### src/rtl/mpeg_burst_pacer.sv
// Paces a valid/ready byte stream into the MPEG input port: every cfg_interval+1 cycles a pulse
// opens a burst of cfg_burst bytes. The output is registered one cycle after accept; mpeg_prog_full stalls with no loss.
module mpeg_burst_pacer #(
  parameter int DATA_W  = 8,
  parameter int CNT_W   = 7,
  parameter int BURST_W = 3,
  parameter int STAT_W  = 32
) (
  input  logic               clk,
  input  logic               rst_n,
  input  logic               enable,
  input  logic [CNT_W-1:0]   cfg_interval,
  input  logic [BURST_W-1:0] cfg_burst,
  input  logic [DATA_W-1:0]  src_data,
  input  logic               src_valid,
  input  logic               src_last,
  output logic               src_ready,
  input  logic               mpeg_prog_full,
  output logic [DATA_W-1:0]  mpeg_in,
  output logic               mpeg_in_en,
  output logic               stream_end,
  output logic [STAT_W-1:0]  in_cnt,
  output logic [STAT_W-1:0]  down_time,
  output logic [STAT_W-1:0]  overrun_cnt
);

  typedef enum logic [1:0] {IDLE, BURST, DONE} state_t;

  state_t             state, state_nxt;
  logic [CNT_W-1:0]   cnt;
  logic [BURST_W-1:0] burst_left, burst_left_nxt;
  logic               pulse;
  logic               accept;
  logic               ovr_inc;

  assign pulse = enable && (cnt == cfg_interval);

  always_ff @(posedge clk or negedge rst_n) begin
    if (!rst_n) begin
      cnt <= '0;
    end else if (!enable || pulse) begin
      cnt <= '0;
    end else begin
      cnt <= cnt + CNT_W'(1);
    end
  end

  always_ff @(posedge clk or negedge rst_n) begin
    if (!rst_n) begin
      state      <= IDLE;
      burst_left <= '0;
    end else begin
      state      <= state_nxt;
      burst_left <= burst_left_nxt;
    end
  end

  always_comb begin
    state_nxt      = state;
    burst_left_nxt = burst_left;
    src_ready      = 1'b0;
    accept         = 1'b0;
    ovr_inc        = 1'b0;
    case (state)
      IDLE: begin
        if (pulse && (cfg_burst != '0)) begin
          state_nxt      = BURST;
          burst_left_nxt = cfg_burst;
        end
      end
      BURST: begin
        src_ready = ~mpeg_prog_full;
        accept    = src_valid && ~mpeg_prog_full;
        if (accept && src_last) begin
          state_nxt      = DONE;
          burst_left_nxt = burst_left - BURST_W'(1);
          ovr_inc        = pulse && (burst_left != BURST_W'(1));
        end else if (accept && (burst_left == BURST_W'(1))) begin
          // A pulse landing exactly as the burst drains chains the next burst, not an overrun
          if (pulse && (cfg_burst != '0)) begin
            burst_left_nxt = cfg_burst;
          end else begin
            burst_left_nxt = '0;
            state_nxt      = IDLE;
          end
        end else begin
          if (accept) burst_left_nxt = burst_left - BURST_W'(1);
          ovr_inc = pulse;
        end
      end
      DONE: begin
        state_nxt = DONE;
      end
      default: begin
        state_nxt = IDLE;
      end
    endcase
  end

  always_ff @(posedge clk or negedge rst_n) begin
    if (!rst_n) begin
      mpeg_in     <= '0;
      mpeg_in_en  <= 1'b0;
      stream_end  <= 1'b0;
      in_cnt      <= '0;
      down_time   <= '0;
      overrun_cnt <= '0;
    end else begin
      mpeg_in_en <= accept;
      if (accept) begin
        mpeg_in <= src_data;
        if (in_cnt != '1) in_cnt <= in_cnt + STAT_W'(1);
      end
      if (accept && src_last) stream_end <= 1'b1;
      if (mpeg_prog_full && (down_time != '1)) down_time <= down_time + STAT_W'(1);
      if (ovr_inc && (overrun_cnt != '1)) overrun_cnt <= overrun_cnt + STAT_W'(1);
    end
  end

endmodule

### config.mk
export PLATFORM = asap7
export DESIGN_NAME = mpeg_burst_pacer
export DESIGN_NICKNAME = d
export VERILOG_FILES = /design/src/rtl/mpeg_burst_pacer.sv
export SDC_FILE = /design/constraint.sdc
export NUM_CORES = 1
export LEC_CHECK = 0
export BUFFER_PORTS_ARGS = -buffer_cell BUFx2_ASAP7_75t_R
export CAP_MARGIN = 40
export CORE_MARGIN = 1.2
export CORE_UTILIZATION = 48
export CORNER = WC
export DETAILED_ROUTE_END_ITERATION = 8
export GPL_ROUTABILITY_DRIVEN = 0
export PLACE_DENSITY_LB_ADDON = 0.08
export RECOVER_POWER = 25
export SYNTH_ARGS = -nofsm -noshare
export SYNTH_HDL_FRONTEND = slang
export SYNTH_SLANG_ARGS = --single-unit
### constraint.sdc
# times in ps, capacitances in fF
create_clock -name clk -period 1363 [get_ports clk]
set_input_delay 272.6 -clock clk [delete_from_list [all_inputs] [get_ports clk]]
set_output_delay 272.6 -clock clk [all_outputs]
set_load 1 [all_outputs]
==> metrics, run 1 <==
run status complete, but fails checks; failing checks max-slew violations; DRC Markers 0; starting density of the core 0.4929; die width 15.92 um; Buffers & Inverters on Critical Path 3; DRT M2 WL 598 um; ANT nets after route 0; worst vdd ir 745.3 uV; global-route wire length before repair 2730 um; post-DP HPWL 1260 um; DR top layer M5; post-synthesis sequential area ratio 0.5101; top cell type's share of synthesized area 0.5101; P_leak 1073 nW; total global-route track usage 0.08332; Hold WC Path Type flip-flop to flip-flop; total power per unit cell area 1723 nW/um^2; crit path time final 692.3 ps; Die Area 253.3 um^2; later-pin clock latency in the skew report 122 ps; M3 routed WL 819 um; # clock sinks 118; worst hold stages 1; core region area 177.9 um^2; Die Y 15.92 um; Tcrit/Tclk final 0.5079; vias in the first global route 5804; Fin. Hold Viols 0; postcts setup bufs 0; vias 5985; port bufs 130; Clock Power Share 0.455; number of synthesized register bits 118; Pre-antenna DRT Iters 4; cell taking the most area after synthesis DFFASRHQNx1; Root Driver BUFx4; Final nets 852; routed len/inst 1.777 um; CP most frequent cell BUFx2; largest net degree at the start of global routing 71; CP top delay family buffers and inverters; Crit path required time 1090 ps; final wirelength 1669 um; Setup violations, final 0; IO Count 131; clock-pin slew on the worst setup and hold paths 21 ps; synthesized cell area 87.68 um^2; cell-internal power 0.1329 mW; total of max-cap violations 0; CP Class input port to primary output; global route overflow 0; Ys Warns 1; top post-synthesis cells by area DFFASRHQNx1, XNOR2x2, INVx1; n_diodes 0; crit path DAT 420 ps; Critical Path End Type primary output; Worst Reg-to-Reg Cells 6; Flop pwr share 0.387; CTS Buf Count 17; share of layout cells above drive strength 1 0.3460; Max Clk Rate 1444 MHz; clock skew 8.228 ps; RSZ-0062 raised after global routing no; Longest Clk Path Bufs 2; synthesized area per cell 0.1530 um^2; Slew HR -0.5407; Fin Setup TNS 0 ps; Via density 6.374; max-slew violations 121; Cells after Synth 573; # fillers 955; Layout area overhead 24.66%; M4 WL 185 um; hold_ws 86.63 ps; Max stage delay cell, worst path AND3x1; startpoint types input port; Net Sw Power 0.05442 mW; Crit path depth 4; Logic pwr share 0.157; Gates resized, CTS repair 0; worst path cell trace BUFx2 > INVx1 > AND3x1 > BUFx2; Final Core Density 0.6145; CP max stage delay 49 ps; slew of the pin with the lowest slew margin 493.0 ps; H-tree depth 4; hold_buf cts 0; CTS tree done; critical path fanouts, max 4; switching share of power 0.2889; drt initial violations 154; Core Rows 49; synth unique cells 32
layout by cell type, fill, tap and decap left out, types with 2 or more instances in the layout:
master,netlist,final
INVx1,118,118
OR3x1,47,47
INVx3,0,6
AO32x1,3,3
AOI21x1,8,8
OR5x1,17,17
BUFx8,0,3
OR2x2,14,14
OR4x1,36,36
NOR2x1,10,10
BUFx10,0,17
NAND2x1,10,10
OAI21x1,20,20
XNOR2x2,62,62
TIEHIx1,1,118
XOR2x2,9,9
XNOR2x1,2,2
AND3x1,12,12
NOR3x1,6,6
AND4x1,6,6
AND2x2,31,31
INVx4,0,5
AO21x1,15,15
OR4x2,6,6
BUFx2,12,131
DFFASRHQNx1,118,118
layout make-up:
| type | count | area, um^2 | area share |
|---|---|---|---|
| Clock buffer | 21 | 4.097 | 0.03748 |
| Tap cell | 98 | 2.858 | 0.02614 |
| Multi-Input combinational cell | 324 | 36.87 | 0.3373 |
| Tie cell | 118 | 5.161 | 0.04722 |
| Sequential cell | 118 | 44.73 | 0.4092 |
| Clock inverter | 11 | 0.8748 | 0.008003 |
| Timing Repair Buffer | 131 | 9.550 | 0.08737 |
| Inverter | 118 | 5.161 | 0.04722 |
synth_stat cells:
cell / n
AO22x1: 1
AND2x2: 31
AO21x1: 15
OA21x2: 1
OA22x2: 1
OAI21x1: 20
DFFASRHQNx1: 118
OR4x1: 36
AND4x1: 6
OAI22x1: 1
OR4x2: 6
INVx1: 118
AOI21x1: 8
OR2x4: 1
OR3x1: 47
AOI22x1: 1
OR5x1: 17
XNOR2x2: 62
AO31x2: 1
XOR2x2: 9
AO32x1: 3
NOR2x1: 10
BUFx2: 12
NAND2x1: 10
OR5x2: 1
NOR3x1: 6
OA211x2: 1
NAND3x1: 1
XNOR2x1: 2
AND3x1: 12
OR2x2: 14
TIEHIx1: 1
state kept, by name, summed over array words and instances, names as in the netlist:
signal and count:
stream_end 1, state 2, mpeg_in 8, in_cnt 32, mpeg_in_en 1, cnt 7
burst_left 3, overrun_cnt 32, down_time 32
routing by layer:
layer,global-route usage,vias to the layer above
M1,-,2269
M2,0.1757,3282
M3,0.1676,344
M4,0.04133,90
M5,0.02454,0
M6,0,0
M7,0,-
kinds of logic (layout without fill, tap and decap cells):
group / after synthesis / count (layout) / synth area share
and+or+nand+nor: 198 / 198 / 0.2188
buffers and inverters: 130 / 281 / 0.06884
DFF: 118 / 118 / 0.5101
xor gates and xnor gates: 73 / 73 / 0.1339
AOI/OAI and AO/OA: 53 / 53 / 0.06784
other: 1 / 118 / 0.0004988
final timing paths:
path | start | end | slack (ps)
min | overrun_cnt[31] | overrun_cnt[31] | 87
min reg2reg | overrun_cnt[31] | overrun_cnt[31] | 87
max in group asynchronous | rst_n | overrun_cnt[16] | 784
max | mpeg_prog_full | src_ready | 671
max reg2reg | in_cnt[3] | in_cnt[28] | 724
min in group asynchronous | rst_n | down_time[13] | 251
per-stage QoR:
step	worst slack [ps]	power, mW	instance area [um^2]	std cells
floorplan	696.3	0.09269	92.80	690
global placement	647.8	0.1036	104.4	907
detailed placement	638.9	0.1040	104.4	907
CTS	667.2	0.1896	109.4	939
global route	662.9	0.1951	109.3	939
finish	670.7	0.1884	109.3	939
power groups by stage:
| stage | clock network [mW] | logic (mW) | registers [mW] |
|---|---|---|---|
| final | 0.0858 | 0.0297 | 0.0730 |
| after global routing | 0.0900 | 0.0316 | 0.0735 |
| after CTS | 0.0867 | 0.0300 | 0.0729 |
| after detailed placement | 0 | 0.0298 | 0.0741 |
| after global placement | 0 | 0.0296 | 0.0739 |
| after floorplan | 0 | 0.0195 | 0.0732 |
(Power assumes the default switching activity.)
==> run 2: changes to the inputs <==
==> constraint.sdc (replaced) <==
# times in ps, capacitances in fF
create_clock -name clk -period 680 [get_ports clk]
set_input_delay 136 -clock clk [delete_from_list [all_inputs] [get_ports clk]]
set_output_delay 136 -clock clk [all_outputs]
set_load 1 [all_outputs]
==> run 2 against run 1 <==
The flow still finishes with violations (max-slew violations); worst setup slack got worse by 630 ps; clock skew decreased by 0.33 ps; combinational power increased by 99%; first-iteration DRC count decreased by 17%; critical path depth increased by 2; final area increased by 0.48%; hold slack got worse by 43 ps; total power increased by 100%; register-to-register slack got worse by 680 ps; global-route usage increased by 0.21 points; largest cell class unchanged.
==> metrics, run 2 (synthesis results as in run 1) <==
largest net degree at the start of global routing 72 (was 71); slew of the pin with the lowest slew margin 525.6 ps (was 493.0 ps); Die Y 15.92 um (unchanged); Pre-antenna DRT Iters 4 (unchanged); port bufs 130 (unchanged); Max stage delay cell, worst path DFFASRHQNx1 (was AND3x1); Critical Path End Type flip-flop (was primary output); global route overflow 0 (unchanged); CP Class flip-flop to flip-flop (was input port to primary output); busiest grt layer M2 (unchanged); worst vdd ir 1488 uV (was 745.3 uV); P_leak 1084 nW (was 1073 nW); final instance area 109.8 um^2 (was 109.3 um^2); worst path cell trace OR4x2 > OR5x1 > OR4x1 > OR5x2 > OR5x1 > XNOR2x1 (was BUFx2 > INVx1 > AND3x1 > BUFx2); core region area 177.9 um^2 (unchanged); Gates resized, CTS repair 0 (unchanged); critical path fanouts, max 5 (was 4); Slew HR -0.6426 (was -0.5407); failing checks max-slew violations (unchanged); Die Area 253.3 um^2 (unchanged); Cells after DPL 910 (was 907); max-slew violations 72 (was 121); CTS Buf Count 17 (unchanged); total power per unit cell area 3507 nW/um^2 (was 1723 nW/um^2); post-DP HPWL 1284 um (was 1260 um); clock-pin slew on the worst setup and hold paths 21 ps (about the same); Fin. Hold Viols 0 (unchanged); Cell Count, Final, Fillers Out 942 (was 939); Longest Clk Path Bufs 2 (unchanged); routed len/inst 1.803 um (was 1.777 um); vias in the first global route 5902 (was 5804); IO Count 131 (unchanged); hold_buf cts 0 (unchanged); M2 GRT Util 0.1795 (was 0.1757); H-tree depth 4 (unchanged); final wirelength 1698 um (was 1669 um); Root Driver BUFx4 (unchanged); starting density of the core 0.4929 (unchanged); Layout area overhead 25.26% (was 24.66%); Crit path required time 764 ps (was 1090 ps); die width 15.92 um (unchanged); # clock sinks 118 (unchanged); run status complete, but fails checks (unchanged); Area after DPL 104.6 um^2 (was 104.4 um^2); RSZ-0062 raised after global routing no (unchanged); ANT nets after route 0 (unchanged); FF-to-FF setup slack 45 ps (was 724 ps); PnR Total Power 0.3851 mW (was 0.1884 mW); share of layout cells above drive strength 1 0.3483 (was 0.3460); Via density 6.437 (was 6.374); crit path time final 634.7 ps; crit path DAT 719 ps (was 420 ps); Reg2Reg Capture Point in_cnt[30] (was in_cnt[28]); Final nets 855 (was 852); n_diodes 0 (unchanged); Worst Setup EP in_cnt[30] (was src_ready); CP most frequent cell OR5x1 (was BUFx2); clock skew 7.899 ps (was 8.228 ps); postcts setup bufs 0 (unchanged); M3 usage 0.1722 (was 0.1676); Tcrit/Tclk final 0.9334; crit path launch in_cnt[2] (was mpeg_prog_full); Fin Setup TNS 0 ps (unchanged); biggest regs down_time (32), in_cnt (32), overrun_cnt (32) (unchanged); Hold WC Path Type input port to flip-flop (was flip-flop to flip-flop); Worst Reg-to-Reg Cells 6 (unchanged); Max Clk Rate 1576 MHz; Core Rows 49 (unchanged); Setup violations, final 0 (unchanged); later-pin clock latency in the skew report 121 ps (was 122 ps); startpoint types flip-flop (was input port); global-route wire length before repair 2800 um (was 2730 um); vias 6064 (was 5985); total global-route track usage 0.08542 (was 0.08332); CTS tree done (unchanged); DRC Markers 0 (unchanged); GR Layer Usage M4 0.04195 (was 0.04133); FF-to-FF Start in_cnt[2] (was in_cnt[3]); total of max-cap violations 0 (unchanged); CP max stage delay 115 ps (was 49 ps); commonest non-fill, non-tap cell in the layout BUFx2 (unchanged); drt initial violations 128 (was 154); Final Core Density 0.6174 (was 0.6145); most frequent cells in the layout BUFx2, INVx1, DFFASRHQNx1, TIEHIx1, XNOR2x2 (unchanged)
run 2: how the worst min path moves through the flow:
stage,from,to,slack (ps),cells past startpoint
after floorplan,in_cnt[31],in_cnt[31],82,1
after global placement,in_cnt[31],in_cnt[31],86,1
after detailed placement,in_cnt[31],in_cnt[31],87,1
after CTS,enable,cnt[6],39,2
after global routing,enable,cnt[6],38,2
final,enable,cnt[0],43,2
run 2: metal layers:
metal / wire length [um] / part of all wire
M7: 0 / 0
M6: 0 / 0
M5: 63 / 0.037
M4: 194 / 0.11
M3: 828 / 0.49
M2: 612 / 0.36
run 2: power by group:
group / switching, mW / total (mW) / internal, mW
registers: 0.0121 / 0.146 / 0.134
logic: 0.0281 / 0.0591 / 0.0303
clock network: 0.0645 / 0.180 / 0.115
run 2: layout make-up:
cell class	count	area [um^2]
multi-input combinational	324	36.87
tap	98	2.858
inverter	118	5.161
fill	969	68.06
clock inverter	5	0.3791
sequential	118	44.73
timing repair buffer	134	9.812
tie	118	5.161
clock buffer	27	4.855
run 2: metrics by stage:
| stage | hold slack [ps] | worst slack (ps) |
|---|---|---|
| after global placement | 86.22 | 64.37 |
| after floorplan | 81.51 | 76.99 |
| after CTS | 39.17 | 45.23 |
| after detailed placement | 87.22 | 51.56 |
| after global routing | 37.82 | 33.03 |
| final | 43.36 | 45.30 |
run 2: worst max-delay path, delay by kind of cell (launching register included):
family                    cells  cell delay, ps
DFF                           1             115
and+or+nand+nor               5             457
xor gates and xnor gates      1              23
==> run 3: changes to the inputs <==
--- a/config.mk
+++ b/config.mk
@@ -8,7 +8,7 @@
 export BUFFER_PORTS_ARGS = -buffer_cell BUFx2_ASAP7_75t_R
 export CAP_MARGIN = 40
 export CORE_MARGIN = 1.2
-export CORE_UTILIZATION = 48
+export CORE_UTILIZATION = 55
 export CORNER = WC
 export DETAILED_ROUTE_END_ITERATION = 8
 export GPL_ROUTABILITY_DRIVEN = 0
==> run 3 against run 2 <==
The run still ends with max-slew violations unresolved; global-route usage increased by 0.75 points; worst setup slack improved by 15 ps; sequential power about the same; maximum frequency increased by 2.4%; non-clock buffer count unchanged; largest cell class unchanged; register-to-register slack improved by 15 ps; hold slack got worse by 1.6 ps; critical path type unchanged; total power increased by 0.11%; wire length decreased by 1.8%; final cell count decreased by 0.74%.
==> metrics, run 3 (synthesis results as in run 1) <==
hold_buf cts 0 (unchanged); post-DP HPWL 1276 um (was 1284 um); dpl ws 70.49 ps (was 51.56 ps); routed len/inst 1.784 um (was 1.803 um); Setup violations, final 0 (unchanged); setup slack after layout 60.02 ps (was 45.30 ps); PnR Total Power 0.3856 mW (was 0.3851 mW); most frequent cells in the layout BUFx2, INVx1, DFFASRHQNx1, TIEHIx1, XNOR2x2 (unchanged); Pre-antenna DRT Iters 4 (unchanged); crit path DAT 705 ps (was 719 ps); drt initial violations 143 (was 128); Reg2Reg Capture Point in_cnt[30] (unchanged); CTS Buf Count 17 (unchanged); HP Start enable (unchanged); Die Area 225.8 um^2 (was 253.3 um^2); worst vdd ir 1457 uV (was 1488 uV); Cell Count, Final, Fillers Out 935 (was 942); global route overflow 0 (unchanged); CP Class flip-flop to flip-flop (unchanged); run status complete, but fails checks (unchanged); startpoint types flip-flop (unchanged); DRC Markers 0 (unchanged); Final Core Density 0.7014 (was 0.6174); Core Rows 46 (was 49); global-route wire length before repair 2759 um (was 2800 um); starting density of the core 0.5611 (was 0.4929); Logic pwr share 0.154 (about the same); Worst Reg-to-Reg Cells 6 (unchanged); P_leak 1083 nW (was 1084 nW); total of max-cap violations 0 (unchanged); final instance area 109.6 um^2 (was 109.8 um^2); GR Layer Usage M4 0.04923 (was 0.04195); total power per unit cell area 3518 nW/um^2 (was 3507 nW/um^2); port bufs 130 (unchanged); Cells after DPL 904 (was 910); clock skew 8.785 ps (was 7.899 ps); slew of the pin with the lowest slew margin 479.4 ps (was 525.6 ps); footprint of the multi-input gates 36.87 um^2 (unchanged); later-pin clock latency in the skew report 123 ps (was 121 ps); # fillers 846 (was 969); failing checks max-slew violations (unchanged); FF-to-FF Start in_cnt[8] (was in_cnt[2]); Via density 6.537 (was 6.437); Max Clk Rate 1613 MHz (was 1576 MHz); hold_ws 41.78 ps (was 43.36 ps); Clock Power Share 0.467 (was 0.468); postcts setup bufs 0 (unchanged); largest net degree at the start of global routing 70 (was 72); Fin Setup TNS 0 ps (unchanged); Die Y 15.03 um (was 15.92 um); die width 15.03 um (was 15.92 um); share of layout cells above drive strength 1 0.3476 (was 0.3483); core region area 156.3 um^2 (was 177.9 um^2); critical path fanouts, max 5 (unchanged); clock-pin slew on the worst setup and hold paths 21 ps (about the same); H-tree depth 4 (unchanged); cell-internal power 0.2793 mW (about the same); n_diodes 0 (unchanged); Crit path required time 765 ps (was 764 ps); Area after DPL 104.5 um^2 (was 104.6 um^2); Gates resized, CTS repair 0 (unchanged); final wirelength 1668 um (was 1698 um); IO Count 131 (unchanged); Register Area 44.73 um^2 (unchanged); vias 6112 (was 6064); switching share of power 0.2727 (was 0.2719); FF-to-FF setup slack 60 ps (was 45 ps); total global-route track usage 0.09293 (was 0.08542); Final nets 855 (unchanged); ANT nets after route 0 (unchanged); Tcrit/Tclk final 0.9117 (was 0.9334); Net Sw Power 0.1051 mW (was 0.1047 mW); Layout area overhead 25.01% (was 25.26%); Flop pwr share 0.379 (about the same); crit path time final 620.0 ps (was 634.7 ps); Hold Path End cnt[1] (was cnt[0]); RSZ-0062 raised after global routing no (unchanged); Hold WC Path Type input port to flip-flop (unchanged); biggest regs down_time (32), in_cnt (32), overrun_cnt (32) (unchanged); Critical Path End Type flip-flop (unchanged); max-slew violations 121 (was 72); # clock sinks 118 (unchanged); Longest Clk Path Bufs 2 (unchanged); commonest non-fill, non-tap cell in the layout BUFx2 (unchanged); M2 GRT Util 0.2029 (was 0.1795); Slew HR -0.4981 (was -0.6426); worst hold stages 2 (unchanged); vias in the first global route 5757 (was 5902); M3 usage 0.1837 (was 0.1722); Fin. Hold Viols 0 (unchanged); CTS tree done (unchanged); busiest grt layer M2 (unchanged); Root Driver BUFx4 (unchanged)
==> run 3: cell types whose count changed in the layout (fill, tap and decap cells not counted) <==
cell,change
BUFx10,-2
INVx3,-1
BUFx8,+3
BUFx5,-1
BUFx2,-1
INVx5,+1
==> run 3: layout make-up <==
class	count	area share
Timing Repair Buffer	134	0.08912
Tap cell	92	0.02447
Multi-Input combinational cell	324	0.3364
Clock inverter	5	0.003724
Clock buffer	26	0.04403
Tie cell	118	0.04709
Sequential cell	118	0.4081
Inverter	118	0.04709
==> run 3: worst max path at each step <==
stage | to | startpoint | depth (start not counted) | slack (ps)
after global placement | in_cnt[28] | in_cnt[4] | 6 | 80
after CTS | in_cnt[30] | in_cnt[4] | 6 | 65
after global routing | in_cnt[30] | in_cnt[8] | 6 | 53
after floorplan | in_cnt[28] | in_cnt[3] | 6 | 77
after detailed placement | in_cnt[30] | in_cnt[4] | 6 | 70
final | in_cnt[30] | in_cnt[8] | 6 | 60
==> run 3: worst max-delay path: stages, from the launching register on <==
cell and delay (ps):
DFFASRHQNx1 117, OR4x1 66, OR5x1 99, OR4x1 83, OR5x2 106, OR5x1 87
XNOR2x1 23
==> run 3: per-layer routing <==
metal / wire, um / up-vias
M1: - / 2274
M2: 590 / 3344
M3: 831 / 416
M4: 200 / 78
M5: 46 / 0
M6: 0 / 0
M7: 0 / -
==> run 3: power by group through the flow <==
stage	logic (mW)	registers [mW]	clock network, mW
3_5_place_dp	0.0597	0.148	0
5_1_grt	0.0633	0.147	0.188
4_1_cts	0.0600	0.146	0.182
2_1_floorplan	0.0385	0.146	0
3_3_place_gp	0.0589	0.148	0
6_report	0.0596	0.146	0.180
